File: src/rtl/jcr_prog_loader.sv
// jcr_prog_loader -- UART program loader for the Jacaranda-8 core.
//
// Receives 8N1 frames on rx and writes the payload into the 256x8
// instruction memory. The CPU is held in reset until a frame with a good
// checksum has been written.
// Frame layout: SYNC_BYTE, LEN (0 = 256), LEN payload bytes, CHK (8-bit sum).
//
// Ports:
//   wb_clk_i   in   system clock
//   wb_rst_i   in   asynchronous active-high reset
//   rx         in   UART serial input, idle high, asynchronous to wb_clk_i
//   imem_we    out  single-cycle instruction-memory write strobe
//   imem_addr  out  [7:0] write address
//   imem_wdata out  [7:0] write data
//   cpu_rst    out  1 = CPU held in reset
//   load_done  out  level, set after a verified load
//   load_err   out  level, set after an aborted or failed load
module jcr_prog_loader #(
  parameter int         CLKS_PER_BIT = 104,
  parameter logic [7:0] SYNC_BYTE    = 8'hA5
) (
  input  logic       wb_clk_i,
  input  logic       wb_rst_i,
  input  logic       rx,
  output logic       imem_we,
  output logic [7:0] imem_addr,
  output logic [7:0] imem_wdata,
  output logic       cpu_rst,
  output logic       load_done,
  output logic       load_err
);

  // Counter compare points: a count of N-1 marks the Nth cycle in a phase.
  localparam logic [15:0] C_FULL = 16'(CLKS_PER_BIT - 1);
  localparam logic [15:0] C_HALF = 16'(CLKS_PER_BIT / 2 - 1);

  typedef enum logic [1:0] {RX_IDLE, RX_START, RX_DATA, RX_STOP} rx_state_t;
  typedef enum logic [2:0] {S_IDLE, S_LEN, S_DATA, S_CHK, S_DONE} ld_state_t;

  // ---------------- RX front end ----------------
  logic        r_rx_meta;
  logic        r_rx_sync;
  logic        r_rx_prev;
  rx_state_t   r_rx_st;
  logic [15:0] r_cnt;
  logic [2:0]  r_bit;
  logic [7:0]  r_shift;
  logic [7:0]  r_rx_byte;
  logic        r_rx_valid;
  logic        r_rx_ferr;
  logic        w_fall;

  assign w_fall = r_rx_prev & ~r_rx_sync;

  always_ff @(posedge wb_clk_i or posedge wb_rst_i) begin
    if (wb_rst_i) begin
      // Synchronizer resets to the idle line level so release is not a start.
      r_rx_meta  <= 1'b1;
      r_rx_sync  <= 1'b1;
      r_rx_prev  <= 1'b1;
      r_rx_st    <= RX_IDLE;
      r_cnt      <= '0;
      r_bit      <= '0;
      r_shift    <= '0;
      r_rx_byte  <= '0;
      r_rx_valid <= 1'b0;
      r_rx_ferr  <= 1'b0;
    end else begin
      r_rx_meta  <= rx;
      r_rx_sync  <= r_rx_meta;
      r_rx_prev  <= r_rx_sync;
      r_rx_valid <= 1'b0;
      r_rx_ferr  <= 1'b0;
      case (r_rx_st)
        RX_IDLE: begin
          if (w_fall) begin
            r_rx_st <= RX_START;
            r_cnt   <= '0;
          end
        end
        RX_START: begin
          if (r_cnt == C_HALF) begin
            r_cnt <= '0;
            r_bit <= '0;
            // Line back high at mid start bit: a glitch, not a character.
            r_rx_st <= r_rx_sync ? RX_IDLE : RX_DATA;
          end else begin
            r_cnt <= r_cnt + 16'd1;
          end
        end
        RX_DATA: begin
          if (r_cnt == C_FULL) begin
            r_cnt   <= '0;
            r_shift <= {r_rx_sync, r_shift[7:1]};  // LSB arrives first
            if (r_bit == 3'd7) r_rx_st <= RX_STOP;
            r_bit <= r_bit + 3'd1;
          end else begin
            r_cnt <= r_cnt + 16'd1;
          end
        end
        RX_STOP: begin
          if (r_cnt == C_FULL) begin
            r_cnt   <= '0;
            r_rx_st <= RX_IDLE;
            if (r_rx_sync) begin
              r_rx_valid <= 1'b1;
              r_rx_byte  <= r_shift;
            end else begin
              r_rx_ferr <= 1'b1;
            end
          end else begin
            r_cnt <= r_cnt + 16'd1;
          end
        end
        default: r_rx_st <= RX_IDLE;
      endcase
    end
  end

  // ---------------- Frame loader ----------------
  ld_state_t  r_st;
  logic [8:0] r_left;   // payload bytes still expected (up to 256)
  logic [7:0] r_addr;
  logic [7:0] r_sum;
  logic       r_we;
  logic [7:0] r_waddr;
  logic [7:0] r_wdata;
  logic       r_cpu_rst;
  logic       r_done;
  logic       r_err;

  always_ff @(posedge wb_clk_i or posedge wb_rst_i) begin
    if (wb_rst_i) begin
      r_st      <= S_IDLE;
      r_left    <= '0;
      r_addr    <= '0;
      r_sum     <= '0;
      r_we      <= 1'b0;
      r_waddr   <= '0;
      r_wdata   <= '0;
      r_cpu_rst <= 1'b1;
      r_done    <= 1'b0;
      r_err     <= 1'b0;
    end else begin
      r_we <= 1'b0;
      if (r_rx_ferr) begin
        // A broken character inside a frame aborts it; outside a frame it is noise.
        if (r_st == S_LEN || r_st == S_DATA || r_st == S_CHK) begin
          r_st      <= S_IDLE;
          r_err     <= 1'b1;
          r_cpu_rst <= 1'b1;
        end
      end else if (r_rx_valid) begin
        case (r_st)
          S_IDLE, S_DONE: begin
            if (r_rx_byte == SYNC_BYTE) begin
              r_st      <= S_LEN;
              r_cpu_rst <= 1'b1;
              r_done    <= 1'b0;
              r_err     <= 1'b0;
              r_addr    <= '0;
              r_sum     <= '0;
            end
          end
          S_LEN: begin
            r_left <= (r_rx_byte == 8'd0) ? 9'd256 : {1'b0, r_rx_byte};
            r_st   <= S_DATA;
          end
          S_DATA: begin
            r_we    <= 1'b1;
            r_waddr <= r_addr;
            r_wdata <= r_rx_byte;
            r_sum   <= r_sum + r_rx_byte;
            r_addr  <= r_addr + 8'd1;
            r_left  <= r_left - 9'd1;
            if (r_left == 9'd1) r_st <= S_CHK;
          end
          S_CHK: begin
            if (r_rx_byte == r_sum) begin
              r_st      <= S_DONE;
              r_done    <= 1'b1;
              r_cpu_rst <= 1'b0;
            end else begin
              r_st  <= S_IDLE;
              r_err <= 1'b1;
            end
          end
          default: r_st <= S_IDLE;
        endcase
      end
    end
  end

  assign imem_we    = r_we;
  assign imem_addr  = r_waddr;
  assign imem_wdata = r_wdata;
  assign cpu_rst    = r_cpu_rst;
  assign load_done  = r_done;
  assign load_err   = r_err;

endmodule
File: config.mk
export PLATFORM = ihp-sg13g2
export DESIGN_NAME = jcr_prog_loader
export DESIGN_NICKNAME = d
export VERILOG_FILES = /design/src/rtl/jcr_prog_loader.sv
export SDC_FILE = /design/constraint.sdc
export NUM_CORES = 1
export LEC_CHECK = 0
export BUFFER_PORTS_ARGS = -buffer_cell sg13g2_buf_1
export CAP_MARGIN = 5
export CORE_UTILIZATION = 50
export DETAILED_ROUTE_END_ITERATION = 12
export GPL_ROUTABILITY_DRIVEN = 0
export PLACE_DENSITY = 0.65
export SYNTH_ARGS = -nofsm -noshare
export SYNTH_HDL_FRONTEND = slang
export SYNTH_SLANG_ARGS = --single-unit
File: constraint.sdc
create_clock -name wb_clk_i -period 2.66 [get_ports wb_clk_i]
set_input_delay 0.532 -clock wb_clk_i [delete_from_list [all_inputs] [get_ports wb_clk_i]]
set_output_delay 0.532 -clock wb_clk_i [all_outputs]
set_load 0.1 [all_outputs]
After elaboration in Yosys (flattened, before gate mapping) --
Cells that the tools add are included.
Operators by class: add/sub/neg operators 5, equal/unequal tests 25, muxes and demuxes 48, bitwise logic cells 3, reductions and logical operators 24
Operators with widths (number):
- 16-bit 2-to-1 mux | 3
- 16-bit case mux with 3 select lines | 1
- 8-bit case mux with 2 select lines | 2
- 3-bit 2-to-1 mux | 8
- 5-bit AND reduction | 4
- 1-bit 2-to-1 mux | 19
- 9-bit case mux with 2 select lines | 1
- 16-bit by 1-bit adder with 16-bit output (second input constant) | 1
- 16-bit by 6-bit == test with 1-bit output (second input constant) | 1
- 16-bit by 7-bit == test with 1-bit output (second input constant) | 1
- 2-bit 2-to-1 mux | 6
- 2-bit != test (second input constant) | 6
- 3-bit case mux with 4 select lines | 1
- 3-bit AND reduction | 4
- 2-bit nonzero test | 5
- 9-bit by 1-bit == test with 1-bit output (second input constant) | 1
- 9-bit 2-to-1 mux | 1
- 9-bit by 1-bit subtractor with 9-bit output (second input constant) | 1
- 8-bit by 1-bit adder with 8-bit output (second input constant) | 1
- 8-bit adder | 1
- 8-bit == test | 1
- 8-bit == test (second input constant) | 1
- 8-bit logical NOT | 1
- 8-bit 2-to-1 mux | 1
- 21 further kinds | 33
Storage, ports and cells: bits in registers 90, output and inout port bits 20, logic and storage cells 125

Logic depth before layout (Yosys ltp) --
Gate-level depths: netlist of the first run.
word-level depth 5, mapped depth 9, depth with buffers taken out 7

Worst setup path before layout of the first run --
Ideal clock, no wire load.
kind flip-flop to flip-flop, start register r_cnt[1], end register r_cnt[15], arrival 1.251 ns, data required time 2.538 ns, path slack 1.287 ns, stages on the path, launching flop included 8, path buffers 1, cells stage by stage dfrbpq_1 -> nand3_1 -> nor4_2 -> and4_1 -> buf_8 -> nand4_1 -> nor2_2 -> mux2_1
On the way: longest elaborated chain between the ends 3
Ends and longest elaborated chain:
- start: declaration | line 45 | logic [15:0] r_cnt;
- start signal: assignment | line 88 | r_cnt <= r_cnt + 16'd1;
- start signal: assignment | line 98 | r_cnt <= r_cnt + 16'd1;
- start signal: assignment | line 112 | r_cnt <= r_cnt + 16'd1;
- 16-bit by 1-bit adder with 16-bit output, or another cell as far along | line 88, 98, 112
- 16-bit 2-to-1 mux, on equally long branches | line 82, 92, 102
- 16-bit case mux with 3 select lines * | line 74 | case (r_rx_st)
Mark *: on every way between the ends. The rest lies on a longest branch, timed or not. A chain may end at the register's enable or synchronous reset.

Worst setup path in the final report of the first run --
start register r_cnt[3], end register r_rx_byte[3]
On the way: longest elaborated chain between the ends 2
Ends and longest elaborated chain:
- 16-bit by 7-bit == test with 1-bit output | line 102 | if (r_cnt == C_FULL) begin
- 3-bit AND reduction (no source line)
- end signal: assignment | line 107 | r_rx_byte <= r_shift;
- end: declaration | line 48 | logic [7:0] r_rx_byte;
Every way passes these cells.

==> results of run 1 <==
## sequential cells by signal, indices dropped and copies added, names as in the netlist, 2 cells and up
name / count
r_cnt: 16
r_left: 9
imem_addr: 8
imem_wdata: 8
r_addr: 8
r_rx_byte: 8
r_shift: 8
r_sum: 8
r_bit: 3
r_st: 3
r_rx_st: 2
## critical path, cell delays in order (launching register included)
cell and delay [ps]:
dfrbpq_1 230, nor4_1 170, nand3_1 210, nor2_1 220
nand2_1 90, nor2_1 200, buf_1 200, mux2_1 190
## worst paths after layout
path	start	endpoint	slack [ps]	cells after the start
setup / recovery	r_cnt[3]$_DFFE_PP0P_	r_rx_byte[3]$_DFFE_PP0P_	1040	7
hold / removal	r_rx_meta$_DFF_PP1_	r_rx_sync$_DFF_PP1_	190	0
setup reg to reg	r_cnt[3]$_DFFE_PP0P_	r_rx_byte[3]$_DFFE_PP0P_	1040	7
hold reg to reg	r_rx_meta$_DFF_PP1_	r_rx_sync$_DFF_PP1_	190	0
max in group asynchronous	wb_rst_i	r_rx_prev$_DFF_PP1_	1450	5
min in group asynchronous	wb_rst_i	r_left[1]$_DFFE_PP0P_	570	2
## cell families after synthesis
group                  Yosys count  share of synthesized area [%]
AO/OA/AOI/OAI                   93                           10.6
XOR/XNOR                        24                           4.13
buffers and inverters           56                           5.31
flip-flops                      90                           52.2
multiplexers                    36                           7.74
AND/OR/NAND/NOR                180                           20.0
## through the flow
stage / worst slack, ps / area (um2) / total power, mW
CTS: 1010 / 8960 / 2.90
global placement: 1050 / 8540 / 2.10
floorplan: 365 / 8440 / 2.08
finish: 1040 / 8960 / 2.88
global route: 870 / 8960 / 2.97
detailed placement: 1030 / 8540 / 2.10
## final cells by class
type	count	area [um2]	share of cell area, %
multi-input cells	333	3580	40.0
repair buffers	58	423	4.72
clock inverters	6	32.7	0.364
flip-flops and latches	90	4410	49.2
inverters	23	125	1.40
clock buffers	17	392	4.37
## power groups by stage
stage | combinational (mW) | clock [mW] | sequential [mW]
finish | 0.150 | 0.801 | 1.93
floorplan | 0.150 | 0 | 1.93
global placement | 0.151 | 0 | 1.95
detailed placement | 0.149 | 0 | 1.95
CTS | 0.151 | 0.820 | 1.93
global route | 0.170 | 0.865 | 1.94
## layout by cell type, fill, tap and decap left out, drive strengths merged, types with 11 or more instances in the layout
cell type	instances
inv	29
nand3	22
buf	75
nand2	33
dfrbpq	90
o21ai	50
a21oi	28
nor2	38
xor2	16
nor3	11
mux2	36
nor2b	12
## cells in the mapped netlist (5+ instances only)
cell,number,share of area [%]
a21oi_1,27,2.9
a22oi_1,9,1.2
and2_1,10,1.1
and4_1,5,0.86
buf_1,15,1.3
buf_2,12,1.3
dfrbpq_1,90,52
inv_1,23,1.5
mux2_1,36,7.7
nand2_1,32,2.8
nand2b_1,5,0.54
nand3_1,22,2.4
nand3b_1,10,1.5
nand4_1,8,1.0
nor2_1,35,3.0
nor2b_1,12,1.3
nor3_1,11,1.2
nor4_1,5,0.64
o21ai_1,50,5.4
or2_1,6,0.64
or4_1,5,0.86
xnor2_1,8,1.4
xor2_1,16,2.8
## routing by layer
metal / vias to the layer above / share of wire (%) / wire [um]
Metal1: 1825 / - / -
Metal2: 1521 / 52 / 6790
Metal3: 44 / 46 / 5970
Metal4: 0 / 1.4 / 178
Metal5: - / 0 / 0
==> results.yml, run 1 <==
flow_run:
  maxCapViolCount: 0
setup_path:
  path_max_fanout: 6
  crit_path_start_kind: "register"
  worstSetupEndpointType: "register"
  criticalPathCategory: "register to register"
  required_ps: 2870
  arrival_ps: 1830
power_and_ir_drop:
  pwr-share-comb_pct: 5.2
  leakage_nw: 521
  p_clk_share_pct: 27.8
  power_switching_share_pct: 16.3
  ir_drop_v: 0.00294
  p_per_area_nw_per_um2: 322
  p_sw_uw: 471
  internal-power_mw: 2.41
  pwr-share-seq_pct: 67.0
global_route:
  grtUsageTotal_pct: 6.97
  first_global_vias: 3560
  grt_max_degree: 17
  grt-ovfl-total: 0
  antenna_found_initial: 0
  grt_pass1_wl_um: 22000
  metal4_usage_pct: 0
  gr-usage-metal3_pct: 11.4
  use_metal2_pct: 17.0
  grt.busiest_layer: "Metal2"
clock_network:
  cts.sink_count: 90
  post-cts-setup-buffer-count: 0
  cts_tree: "done"
  hold_buffers: 0
  clock_latency_ps: 340
  htree_levels: 4
  cts_buffers: 17
  clk_pin_slew_ps: 30
  clockRootBuffer: "buf_4"
  cts_resized: 0
  clock_path_buffers: 2
routing:
  drt-total-wl_um: 12900
  drc: 0
  vias_per_cell: 6.43
  ant_nets: 0
  vias: 3390
  wire_per_inst_um: 24.6
  drt_iter0_drc: 111
  first_pass_iters: 4
placement:
  dp_hpwl_um: 9650
  io_buffers: 22
  dp_cells: 504
sta:
  slew_viol_final: 0
  rsz0062_at_grt: "false"
  finalWorstPathRequiredPeriod_ps: 1620
  worstMarginPinSlew_ps: 426
  fmax_ghz: 0.618
  setup_violations: 0
  hold_ws_ps: 194
  tns_ps: 0
  drv_fanout: 1
  skew_ps: 11.6
  relSlewSlack_pct: 83.0
  hold_violations: 0
  fin_crit_sh_pct: 60.8
floorplanning:
  coreArea_um2: 16700
  tapCellCount: 0
  die-area_um2: 27200
  pin_count: 23
  rows: 34
  dieWidth_um: 165
  die_h_um: 165
  start_util_pct: 50.7
logic_synthesis:
  synth_warnings: 1
  synth_ff_type: "dfrbpq_1"
  syn-num-nets: 482
  yosysUniqueCellTypes: 34
  yosysSeqAreaShare_pct: 52.2
  synth-seq-cells: 90
  avgSynthCellArea_um2: 17.6
  syn_inst: 479
  synth_area_um2: 8440
final_layout:
  fillers: 929
  area_delta_synth_final_pct: 6.21
  layout.cells.non_filler: 527
  drive_above_1_share_pct: 4.93
  fin_nets: 526
  final_core_util_pct: 53.8
  n_antenna_cell: 0
status:
  status: "complete, but fails checks"
  violations: "fanout limit"
min_path:
  worstHoldPathType: "register to register"
Power figures use the tool's default switching activity.
==> inputs of run 2 (changes only) <==
--- a/config.mk
+++ b/config.mk
@@ -5,12 +5,13 @@
 export SDC_FILE = /design/constraint.sdc
 export NUM_CORES = 1
 export LEC_CHECK = 0
+export ABC_AREA = 1
 export BUFFER_PORTS_ARGS = -buffer_cell sg13g2_buf_1
 export CAP_MARGIN = 5
 export CORE_UTILIZATION = 50
 export DETAILED_ROUTE_END_ITERATION = 12
 export GPL_ROUTABILITY_DRIVEN = 0
-export PLACE_DENSITY = 0.65
+export PLACE_DENSITY = 0.66
 export SYNTH_ARGS = -nofsm -noshare
 export SYNTH_HDL_FRONTEND = slang
 export SYNTH_SLANG_ARGS = --single-unit
==> constraint.sdc (replaced) <==
create_clock -name wb_clk_i -period 1.6 [get_ports wb_clk_i]
set_input_delay 0.32 -clock wb_clk_i [delete_from_list [all_inputs] [get_ports wb_clk_i]]
set_output_delay 0.32 -clock wb_clk_i [all_outputs]
set_load 0.1 [all_outputs]
==> run 2 against run 1 <==
The run still ends with fanout limit unresolved. Global-route usage fell by 0.14 points. Sequential power rose by 67%. Combinational power rose by 110%. Critical path depth rose by 4. Largest power group unchanged. First-iteration DRC count rose by 88%. Final area fell by 5.2%.
==> results.yml, run 2 <==
min_path:
  holdCritStartpoint: "rx"
  worstHoldPathType: "primary input to register"
floorplanning:
  pin_count: 23
  coreArea_um2: 15000
  die_h_um: 159
  die-area_um2: 25300
  rows: 32
  tapCellCount: 0
  start_util_pct: 51.4
  dieWidth_um: 159
sta:
  final.setup.worst_slack_ps: 148
  skew_ps: 3.87
  fmax_ghz: 0.689
  drv_fanout: 1
  fin_crit_sh_pct: 90.7
  worstMarginPinSlew_ps: 429
  tns_ps: 0
  slew_viol_final: 0
  relSlewSlack_pct: 82.9
  finalWorstPathRequiredPeriod_ps: 1450
  hold_ws_ps: 88.0
  hold_violations: 0
  rsz0062_at_grt: "false"
  setup_violations: 0
final_layout:
  largest_reg_flops: 16
  top_regs: "r_cnt: 16 flops, r_left: 9 flops"
  area_delta_synth_final_pct: 10.3
  final-seq-area_um2: 4410
  fillers: 836
  final_core_util_pct: 56.7
  multi_input_area_um2: 2860
  final_common_cell: "dfrbpq_1"
  final_cell_mix: "dfrbpq_1, nand2_1, inv_1, nor2_1, buf_1"
  layout.cells.non_filler: 547
  drive_above_1_share_pct: 7.31
  n_antenna_cell: 0
  fin_nets: 546
  largest_register: "r_cnt"
routing:
  wire_per_inst_um: 22.0
  drt-total-wl_um: 12000
  highest_layer: "Metal5"
  vias_per_cell: 6.13
  wl_metal4_um: 473
  ant_nets: 0
  drc: 0
  drt_iter0_drc: 209
  first_pass_iters: 4
  route.metal3.wl_um: 5400
  drt-metal2-wl_um: 6130
  vias: 3354
setup_path:
  path_max_fanout: 4
  arrival_ps: 1670
  worstSetupEndpointType: "register"
  crit_path_start_kind: "register"
  criticalPathCategory: "register to register"
  r2r-start: "r_rx_st[1]$_DFFE_PP0P_"
  required_ps: 1810
  crit_start: "r_rx_st[1]$_DFFE_PP0P_"
global_route:
  first_global_vias: 3326
  antenna_found_initial: 0
  grt_max_degree: 17
  grt_pass1_wl_um: 20200
  grtUsageTotal_pct: 6.83
  grt-ovfl-total: 0
placement:
  io_buffers: 22
  post-place-ws_ps: 156
  dp_hpwl_um: 9160
  dp_cells: 523
clock_network:
  cts_buffers: 17
  clock_path_buffers: 2
  clock_latency_ps: 340
  clk_pin_slew_ps: 40
  cts_tree: "done"
  cts.sink_count: 90
  hold_buffers: 0
  htree_levels: 4
  clockRootBuffer: "buf_4"
power_and_ir_drop:
  leakage_nw: 438
  p_per_area_nw_per_um2: 572
  ir_drop_v: 0.00780
flow_run:
  maxCapViolCount: 0
logic_synthesis:
  yosysUniqueCellTypes: 29
  yosys-top-cells-area: "dfrbpq_1, nand2_1, nor2_1, o21ai_1, inv_1"
  synth_area_um2: 7700
  syn_inst: 475
  synth_warnings: 1
  synth-seq-cells: 90
  synthTopCellsByCount: "dfrbpq_1, nand2_1, inv_1, nor2_1, o21ai_1"
  avgSynthCellArea_um2: 16.2
  syn-num-nets: 478
  yosysSeqAreaShare_pct: 57.2
  synth_top_cell_by_area: "dfrbpq_1"
  synth.top_cell.area_share_pct: 57.2
  yosys.cell_count.top_type: "dfrbpq_1"
  synth_ff_type: "dfrbpq_1"
status:
  violations: "fanout limit"
  status: "complete, but fails checks"
run 2: cell count changes after synthesis, sizes merged, moves of 9 or more:
cell,previous run,this run
nor2,38,65
inv,23,67
nand3b,10,1
xor2,16,6
mux2,36,11
nand3,22,12
buf,33,8
nand2,33,76
run 2: cells by family (layout without fill, tap and decap cells):
group,after synthesis,after routing,share of synthesized area (%)
buf+inv,75,147,5.77
mux,11,11,2.59
xor+xnor,9,9,1.70
compound gates,86,86,10.3
simple gates,204,204,22.4
flops,90,90,57.2
run 2: routing by layer:
metal   GRT usage (%)  vias to the layer above
Metal3           10.9                       83
Metal4              0                        2
Metal2           17.2                     1495
Metal1              -                     1774
Metal5              0                        -
run 2: worst max-delay path, cell delays in order (launching register included):
cell and delay [ps]:
dfrbpq_1 220, nor2_2 60, inv_2 40, nand3_1 60
nand3b_1 180, nor2_2 120, nand4_1 190, nor2b_2 120
nand3_1 130, nor2b_2 90, a21oi_1 50, a21oi_1 60
run 2: final cells by class:
type                    count  share of cell area, %
inverters                  67                   4.36
clock inverters             6                  0.384
clock buffers              17                   4.61
flip-flops and latches     90                   51.9
multi-input cells         310                   33.7
repair buffers             57                   5.08
run 2: power breakdown:
part / switching (mW) / internal [mW] / total [mW]
clock network: 0.556 / 0.766 / 1.32
registers: 0.0515 / 3.17 / 3.22
logic: 0.211 / 0.108 / 0.319
run 2: worst paths after layout:
kind                                     endpoint  slack, ps  cells after the start
setup reg to reg            r_cnt[15]$_DFFE_PP0P_        150                     11
hold / removal                r_rx_meta$_DFF_PP1_         90                      2
setup / recovery            r_cnt[15]$_DFFE_PP0P_        150                     11
hold reg to reg               r_rx_sync$_DFF_PP1_        200                      0
max in group asynchronous  r_shift[7]$_DFFE_PP0P_        880                      4
min in group asynchronous   load_done$_DFFE_PP0P_        270                      2
run 2: repair_timing:
| action | CTS | global route |
|---|---|---|
| setup buffers | 0 | 1 |
| setup endpoints to repair | 0 | 4 |
| resized for setup | 0 | 1 |
run 2: metrics by stage:
stage | total power, mW | area [um2]
final | 4.86 | 8500
after detailed placement | 3.57 | 8050
after global placement | 3.56 | 8050
after global routing | 5.04 | 8500
after CTS | 4.90 | 8480
after floorplan | 3.49 | 7700
==> inputs of run 3 (changes only) <==
--- a/config.mk
+++ b/config.mk
@@ -8,10 +8,12 @@
 export ABC_AREA = 1
 export BUFFER_PORTS_ARGS = -buffer_cell sg13g2_buf_1
 export CAP_MARGIN = 5
-export CORE_UTILIZATION = 50
+export CELL_PAD_IN_SITES_DETAIL_PLACEMENT = 0
+export CELL_PAD_IN_SITES_GLOBAL_PLACEMENT = 1
+export CORE_UTILIZATION = 48
 export DETAILED_ROUTE_END_ITERATION = 12
 export GPL_ROUTABILITY_DRIVEN = 0
-export PLACE_DENSITY = 0.66
+export PLACE_DENSITY = 0.77
 export SYNTH_ARGS = -nofsm -noshare
 export SYNTH_HDL_FRONTEND = slang
 export SYNTH_SLANG_ARGS = --single-unit
==> run 3 against run 2 <==
The flow still finishes with violations (fanout limit). Wire length fell by 0.71%. Final area about the same. Non-clock buffer count increased by 1. Clock power hardly changed. Hold slack got worse by 1.5 ps. Critical path depth stayed put. Sequential cell count stayed put. Via count fell by 1.6%. Setup slack improved by 1.9 ps. Total power up 0.14%. Combinational power down 2%. Critical path type unchanged. Largest power group unchanged.
==> results.yml, run 3 (synthesized netlist as in run 2, its figures left out) <==
global_route:
  antenna_found_initial: 0
  grt-ovfl-total: 0
  grtUsageTotal_pct: 6.50
  grt_max_degree: 17
  grt_pass1_wl_um: 19900
  first_global_vias: 3377
floorplanning:
  die_h_um: 162
  pin_count: 23
  rows: 33
  tapCellCount: 0
  coreArea_um2: 15700
  die-area_um2: 26100
  dieWidth_um: 162
  start_util_pct: 48.9
clock_network:
  htree_levels: 4
  cts_tree: "done"
  clock_latency_ps: 340
  hold_buffers: 0
  clock_path_buffers: 2
  clockRootBuffer: "buf_4"
  cts_buffers: 17
  cts.sink_count: 90
  clk_pin_slew_ps: 40
power_and_ir_drop:
  ir_drop_v: 0.00877
  power.total_mw: 4.87
  power_switching_share_pct: 17.0
  pwr-share-comb_pct: 6.4
  pwr-share-seq_pct: 66.2
  p_clk_share_pct: 27.4
  p_sw_uw: 826
  internal-power_mw: 4.04
  p_per_area_nw_per_um2: 573
  leakage_nw: 494
sta:
  rsz0062_at_grt: "false"
  fin_crit_sh_pct: 90.6
  setup_violations: 0
  slew_viol_final: 0
  tns_ps: 0
  final.setup.worst_slack_ps: 150
  worstMarginPinSlew_ps: 434
  skew_ps: 5.09
  drv_fanout: 1
  hold_violations: 0
  finalWorstPathRequiredPeriod_ps: 1450
  relSlewSlack_pct: 82.7
  fmax_ghz: 0.690
setup_path:
  criticalPathCategory: "register to register"
  crit_path_start_kind: "register"
  worstSetupEndpointType: "register"
  r2r-start: "r_rx_byte[3]$_DFFE_PP0P_"
  crit_path_max_incr_delay_ps: 250
  crit_chain: "nor4_1 > nand2_1 > nand2_1 > nand2_2 > nor2_2 > nand2_2 > nor2_2 > nand2_2 > nor3_2 > xnor2_1 > nor2_1"
  crit_start: "r_rx_byte[3]$_DFFE_PP0P_"
  required_ps: 1820
  cp_common_cell: "nand2_2"
  path_max_fanout: 5
  slowest_stage: "nor4_1"
  arrival_ps: 1670
routing:
  drt_iter0_drc: 93
  drt-metal2-wl_um: 6160
  wire_per_inst_um: 21.8
  vias_per_cell: 6.03
  wl_metal4_um: 128
  drc: 0
  first_pass_iters: 6
  vias: 3302
  ant_nets: 0
  route.metal3.wl_um: 5650
  drt-total-wl_um: 11900
final_layout:
  multi_input_area_um2: 2860
  drive_above_1_share_pct: 7.66
  layout.cells.non_filler: 548
  largest_register: "r_cnt"
  final_common_cell: "dfrbpq_1"
  top_regs: "r_cnt: 16 flops, r_left: 9 flops"
  area_delta_synth_final_pct: 10.2
  fillers: 878
  finalInstanceArea_um2: 8490
  n_antenna_cell: 0
  final_cell_mix: "dfrbpq_1, nand2_1, inv_1, nor2_1, buf_1"
  final-seq-area_um2: 4410
  fin_nets: 547
  largest_reg_flops: 16
placement:
  io_buffers: 22
  post_dp_cell_area_um2: 8050
  dp_hpwl_um: 9280
  dp_cells: 524
  post-place-ws_ps: 140
min_path:
  holdCritStartpoint: "rx"
  worstHoldPathType: "primary input to register"
flow_run:
  maxCapViolCount: 0
status:
  violations: "fanout limit"
  status: "complete, but fails checks"
## run 3: changes by cell type in the layout (fill, tap and decap cells not counted)
cell / delta
buf_2: +2
buf_8: -1
inv_1: -1
inv_2: +1
## run 3: path summary, 6_finish.rpt
check | to | slack [ps] | cells past startpoint
max reg2reg | r_addr[7]$_DFFE_PP0P_ | 150 | 11
min | r_rx_meta$_DFF_PP1_ | 90 | 2
max in group asynchronous | imem_addr[1]$_DFFE_PP0P_ | 900 | 4
max | r_addr[7]$_DFFE_PP0P_ | 150 | 11
min in group asynchronous | r_sum[5]$_DFFE_PP0P_ | 230 | 2
min reg2reg | r_rx_sync$_DFF_PP1_ | 200 | 0
## run 3: through the flow
stage	hold WS, ps	util, %
5_1_grt	64.4	53.9
2_1_floorplan	184	-
3_3_place_gp	185	51.1
3_5_place_dp	192	51.1
4_1_cts	76.3	53.8
6_report	86.5	53.9
## run 3: layout make-up
type | instances | area share [%]
Sequential cell | 90 | 51.9
Multi-Input combinational cell | 310 | 33.7
Timing Repair Buffer | 58 | 5.02
Clock buffer | 17 | 4.62
Inverter | 67 | 4.38
Clock inverter | 6 | 0.385
## run 3: critical path: cells and delay by family, from the launching register on
family | cells | cell delay [ps]
xor gates and xnor gates | 1 | 110
and+or+nand+nor | 10 | 970
DFF | 1 | 240
## run 3: per-layer routing
layer	share of wire (%)	track usage (%)
Metal2	52	15.2
Metal5	0	0
Metal4	1.1	0
Metal3	47	11.2
## run 3: power by group through the flow
stage | Combinational (mW) | Sequential, mW | Clock, mW
final | 0.313 | 3.22 | 1.33
after CTS | 0.312 | 3.22 | 1.37
after global placement | 0.306 | 3.25 | 0
after global routing | 0.350 | 3.22 | 1.45
after detailed placement | 0.309 | 3.25 | 0
after floorplan | 0.248 | 3.24 | 0
## run 3: repair_timing
action,in CTS,in global routing
setup buffers,0,1
resized for setup,0,2
setup endpoints to repair,0,6
